`config.mk`:
```
export PLATFORM = asap7
export DESIGN_NAME = button_event_arbiter
export DESIGN_NICKNAME = d
export VERILOG_FILES = /design/src/rtl/button_event_arbiter.sv
export SDC_FILE = /design/constraint.sdc
export NUM_CORES = 1
export LEC_CHECK = 0
export BUFFER_PORTS_ARGS = -buffer_cell BUFx2_ASAP7_75t_R
export CORE_MARGIN = 1.5
export CORE_UTILIZATION = 60
export CORNER = WC
export CTS_CLUSTER_SIZE = 10
export DETAILED_ROUTE_END_ITERATION = 10
export MAX_ROUTING_LAYER = M5
export PLACE_DENSITY = 0.79
export REMOVE_ABC_BUFFERS = 1
export SYNTH_ARGS = -nofsm -noshare
export SYNTH_HDL_FRONTEND = slang
export SYNTH_SLANG_ARGS = --single-unit
export TNS_END_PERCENT = 50
```
`constraint.sdc`:
```
# times in ps, capacitances in fF
create_clock -name i_clk -period 930 [get_ports i_clk]
set_input_delay 0 -clock i_clk [delete_from_list [all_inputs] [get_ports i_clk]]
set_output_delay 0 -clock i_clk [all_outputs]
set_load 5 [all_outputs]
```
`src/rtl/button_event_arbiter.sv`:
```
// button_event_arbiter: turns debounced button levels into PRESS/RELEASE/LONG/REPEAT events on one round-robin stream
module button_event_arbiter #(
    parameter int N_BTN       = 4,
    parameter int CLKS_LONG   = 25_000_000,
    parameter int CLKS_REPEAT = 5_000_000
) (
    input  logic                     i_clk,
    input  logic                     i_rst_n,
    input  logic [N_BTN-1:0]         i_btn,
    input  logic                     i_ready,
    output logic                     o_valid,
    output logic [$clog2(N_BTN)-1:0] o_btn_id,
    output logic [1:0]               o_event,
    output logic [N_BTN-1:0]         o_held,
    output logic                     o_overflow
);
    localparam int IW   = $clog2(N_BTN);
    localparam int SW   = IW + 1;
    localparam int CMAX = CLKS_LONG > CLKS_REPEAT ? CLKS_LONG : CLKS_REPEAT;
    localparam int CW   = CMAX > 1 ? $clog2(CMAX) : 1;
    localparam logic [CW-1:0] LONG_END = CW'(CLKS_LONG - 1);
    localparam logic [CW-1:0] REP_END  = CW'(CLKS_REPEAT - 1);
    localparam int EV_PRESS   = 0;
    localparam int EV_RELEASE = 1;
    localparam int EV_LONG    = 2;
    localparam int EV_REPEAT  = 3;

    typedef enum logic [1:0] {S_IDLE, S_PRESSED, S_HELD} state_t;

    logic [N_BTN-1:0][1:0]    state_q, state_d;
    logic [N_BTN-1:0][CW-1:0] cnt_q, cnt_d;
    logic [N_BTN-1:0][3:0]    pend_q, pend_d, set;
    logic [N_BTN-1:0]         prev_q, held_q, held_d;
    logic                     armed_q;
    logic [IW-1:0]            rr_q, rr_d, gnt_id, id_q, id_d;
    logic [1:0]               gnt_ev, ev_q, ev_d;
    logic                     gnt_found, load, clr;
    logic                     valid_q, valid_d, ovf_q, ovf_d;
    logic [SW-1:0]            scan;

    // Per-button FSM: edge detect, long-press and auto-repeat timing; release always wins
    always_comb begin
        state_d = state_q;
        cnt_d   = cnt_q;
        set     = '0;
        held_d  = '0;
        for (int i = 0; i < N_BTN; i++) begin
            if (armed_q) begin
                if (state_q[i] == S_IDLE) begin
                    if (i_btn[i] && !prev_q[i]) begin
                        set[i][EV_PRESS] = 1'b1;
                        cnt_d[i]         = '0;
                        state_d[i]       = S_PRESSED;
                    end
                end else if (!i_btn[i]) begin
                    set[i][EV_RELEASE] = 1'b1;
                    state_d[i]         = S_IDLE;
                end else if (state_q[i] == S_PRESSED && cnt_q[i] == LONG_END) begin
                    set[i][EV_LONG] = 1'b1;
                    cnt_d[i]        = '0;
                    state_d[i]      = S_HELD;
                end else if (state_q[i] == S_HELD && cnt_q[i] == REP_END) begin
                    set[i][EV_REPEAT] = 1'b1;
                    cnt_d[i]          = '0;
                end else begin
                    cnt_d[i] = cnt_q[i] + CW'(1);
                end
            end
            held_d[i] = state_d[i] != S_IDLE;
        end
    end

    // Round-robin grant, pending-flag bookkeeping and output register load
    always_comb begin
        gnt_found = 1'b0;
        gnt_id    = '0;
        scan      = '0;
        clr       = 1'b0;
        for (int k = 0; k < N_BTN; k++) begin
            scan = SW'(rr_q) + SW'(k);
            scan = scan >= SW'(N_BTN) ? scan - SW'(N_BTN) : scan;
            if (!gnt_found && pend_q[scan[IW-1:0]] != 4'b0) begin
                gnt_found = 1'b1;
                gnt_id    = scan[IW-1:0];
            end
        end
        gnt_ev = pend_q[gnt_id][EV_PRESS]  ? 2'd0 :
                 pend_q[gnt_id][EV_LONG]   ? 2'd2 :
                 pend_q[gnt_id][EV_REPEAT] ? 2'd3 : 2'd1;
        load   = !valid_q || i_ready;
        ovf_d  = ovf_q;
        pend_d = pend_q;
        for (int i = 0; i < N_BTN; i++) begin
            for (int e = 0; e < 4; e++) begin
                clr          = load && gnt_found && gnt_id == IW'(i) && gnt_ev == 2'(e);
                pend_d[i][e] = set[i][e] | (pend_q[i][e] & ~clr);
                ovf_d        = ovf_d | (set[i][e] & pend_q[i][e] & ~clr);
            end
        end
        valid_d = load ? gnt_found : valid_q;
        id_d    = load && gnt_found ? gnt_id : id_q;
        ev_d    = load && gnt_found ? gnt_ev : ev_q;
        rr_d    = !(load && gnt_found) ? rr_q :
                  gnt_id == IW'(N_BTN - 1) ? '0 : gnt_id + IW'(1);
    end

    // State registers; the first edge after reset only captures button levels
    always_ff @(posedge i_clk) begin
        if (!i_rst_n) begin
            armed_q <= 1'b0;
            prev_q  <= '0;
            state_q <= '0;
            cnt_q   <= '0;
            pend_q  <= '0;
            held_q  <= '0;
            rr_q    <= '0;
            valid_q <= 1'b0;
            id_q    <= '0;
            ev_q    <= '0;
            ovf_q   <= 1'b0;
        end else begin
            armed_q <= 1'b1;
            prev_q  <= i_btn;
            state_q <= state_d;
            cnt_q   <= cnt_d;
            pend_q  <= pend_d;
            held_q  <= held_d;
            rr_q    <= rr_d;
            valid_q <= valid_d;
            id_q    <= id_d;
            ev_q    <= ev_d;
            ovf_q   <= ovf_d;
        end
    end

    assign o_valid    = valid_q;
    assign o_btn_id   = id_q;
    assign o_event    = ev_q;
    assign o_held     = held_q;
    assign o_overflow = ovf_q;
endmodule

```
==> reports/qor.csv <==
stage,metric,value,unit
place,portBuffers,16,
setup_path,reg2reg_depth,9,
cells_and_area,nets,829,
sta,holdWs,9.220,ps
cts,cts_resized,0,
setup_path,crit_end,cnt_q[48],
setup_path,crit_path_start_kind,flop,
setup_path,crit_start,state_q[2],
synthesis,synth_seq_cells,141,
synthesis,ys_types,33,
setup_path,crit_path_end_kind,flop,
setup_path,path_cells,"AND2x2, AO211x2, OR4x1, OR5x1, OR5x1, OR4x1, OR2x2, XOR2x2, AND2x4",
sta,setup_viol,0,
cts,cts_tree,built,
die,fp-row-count,48,
sta,fin_crit_sh,78.21,%
cts,cts_root_buf,BUFx4,
setup_path,max_stage_delay,111,ps
die,die_w,16.10,um
global_route,overflow,0,
routing,drc_errors,0,
synthesis,ys_seq_area_share,39.93,%
sta,relSlewSlack,36.88,%
synthesis,ys_warn_count,1,
cells_and_area,post_route_cells_drive_above_1_share,29.34,%
worst_hold_path,hold_path.class,input pin to flop,
synthesis,netlist_area,103.0,um2
power_and_ir_drop,ir_drop,1223,uV
job,cap_violations,0,
outcome,outcome,"complete, no violations",
setup_path,crit_slowest_cell,OR5x1,
cells_and_area,layout_commonest_cell,DFFHQNx1,
die,core,169.4,um2
synthesis,synth_cells,791,
sta,tns,0,ps
cts,cts.sinks,141,
sta,fin_crit,727.4,ps
cts,cts_made_buffers,17,
place,place_area,105.0,um2
setup_path,r2r-start,state_q[2],
sta,maxSlewViolCount,0,
routing,num_vias,7046,
setup_path,r2r_setup_slack,203,ps
cts,clockBufferDepth,2,
cells_and_area,mostFrequentLayoutCells,"141 x DFFHQNx1, 88 x AND3x1, 77 x NAND2x1",
sta,hold_viol_final,0,
cells_and_area,area_growth,9.572,%
cts,clk_pin_slew,24,ps
power_and_ir_drop,pwr_density_cell,3120,nW/um2
cells_and_area,finish.instance_area,112.8,um2
setup_path,path_depth,9,
routing,via_per_inst,7.568,
routing,routed_wl,1750,um
place,place.gp.congestion,0.5902,
place,dp_hpwl,1220,um
setup_path,cp.arrival,830,ps
cells_and_area,utilization,66.62,%
sta,rsz0062_at_grt,false,
cells_and_area,n_fill_cell,835,
die,pin_count,17,
sta,worst_pin_slew,202.0,ps
setup_path,critPathMaxFanout,7,
routing,drt_pre_antenna_iters,4,
setup_path,r2r_end,cnt_q[48],
setup_path,crit_buf_inv,0,
synthesis,avgSynthCellArea,0.1302,um2
cells_and_area,diodes,0,
global_route,grt_start_max_net_pins,41,
global_route,grt_pass1_wl,2990,um
cts,htreeDepth,4,
power_and_ir_drop,static-leakage-power,1.450,uW
cts,clock_latency,123,ps
die,dieArea,259.2,um2
global_route,grt_util_all_layers,10.87,%
routing,drtIter0Drc,201,
sta,finalClockSkew,7.847,ps
setup_path,cp_top_family,simple AND/OR/NAND/NOR gates,
global_route,grt_pass1_vias,6669,
routing,routedWlPerCell,1.880,um
die,fp.dieH,16.10,um
routing,ant_nets,0,
die,initial_core_util,60.80,%
sta,max_freq,1.375,GHz
setup_path,critPathKind,flop to flop,
setup_path,critPathRequiredTime,1033,ps
[registers in the layout, indices dropped and copies added, names as in the netlist]
name / count
o_overflow: 1
rr_q: 2
pend_q: 16
o_event: 2
prev_q: 4
state_q: 8
cnt_q: 100
o_btn_id: 2
o_valid: 1
armed_q: 1
o_held: 4
[synth_stat cells, drive strengths merged]
library cell / n / area share, %
OAI21: 27 / 3.1
OA31: 1 / 0.21
XNOR2: 7 / 1.1
OA22: 6 / 0.85
BUF: 28 / 2.0
NAND3: 2 / 0.31
AO221: 2 / 0.28
OA21: 21 / 2.1
XOR2: 24 / 3.7
OR4: 29 / 2.9
AOI21: 10 / 1.1
AND5: 10 / 1.1
OA33: 1 / 0.14
INV: 57 / 2.4
OA221: 1 / 0.23
AND2: 58 / 5.0
AND3: 88 / 7.5
OA211: 12 / 1.4
NAND2: 77 / 6.5
DFFHQN: 141 / 40
OAI22: 5 / 0.71
NOR3: 1 / 0.16
AND4: 23 / 2.3
OR2: 37 / 3.1
OR5: 19 / 2.2
NOR2: 23 / 2.0
OR3: 54 / 4.6
AO211: 4 / 0.91
AO31: 1 / 0.23
AO21: 20 / 1.7
AOI211: 2 / 0.34
[how the worst min path moves through the flow]
stage / start / end / slack [ps] / cells after the start
finish: i_rst_n / pend_q[15] / 9 / 3
global route: i_rst_n / state_q[5] / 10 / 3
CTS: i_rst_n / state_q[5] / 7 / 3
detailed placement: i_btn[2] / prev_q[2] / 48 / 2
global placement: i_btn[2] / prev_q[2] / 48 / 2
floorplan: i_rst_n / armed_q / -16 / 0
[cells by family after synthesis]
family / after synthesis / synth area share, %
AOI/OAI and AO/OA: 113 / 13.23
and+or+nand+nor: 421 / 37.60
buffers and inverters: 85 / 4.418
DFF: 141 / 39.93
xor gates and xnor gates: 31 / 4.829
[per-layer routing]
metal | share of wire [%] | wire length, um | track usage, %
M2 | 42 | 736 | 19.92
M3 | 49 | 865 | 16.71
M4 | 6.9 | 121 | 1.920
M5 | 1.5 | 27 | 1.971
M6 | 0 | 0 | -
M7 | 0 | 0 | -
[what timing repair did]
action                    4_1_cts  5_1_grt
setup buffers                   0        0
hold buffers                   22        0
hold endpoints to repair       41        0
[area by class of cell]
type | count | area, um2 | area share [%]
inverters | 57 | 2.493 | 2.210
flip-flops and latches | 141 | 41.12 | 36.44
clock buffers | 28 | 5.876 | 5.208
multi-input cells | 565 | 57.30 | 50.79
clock inverters | 4 | 0.3208 | 0.2843
repair buffers | 40 | 2.916 | 2.585
well taps | 96 | 2.799 | 2.481
[worst min-delay path: stages]
cell    delay (ps)
BUFx2           23
BUFx2           75
OA21x2          49
[metrics by stage]
| stage | instances | power, uW | setup WS, ps |
|---|---|---|---|
| after floorplan | 763 | 187.8 | 153.5 |
| after global placement | 877 | 194.2 | 216.9 |
| after detailed placement | 877 | 194.8 | 206.7 |
| after CTS | 931 | 352.6 | 205.7 |
| after global routing | 931 | 360.1 | 187.3 |
| final | 931 | 352.0 | 202.6 |
[power by group]
group	internal (uW)	switching, uW
clock	105	55.3
combinational	17.6	24.5
sequential	146	2.51
No activity file was read; power rests on OpenSTA's default activity.
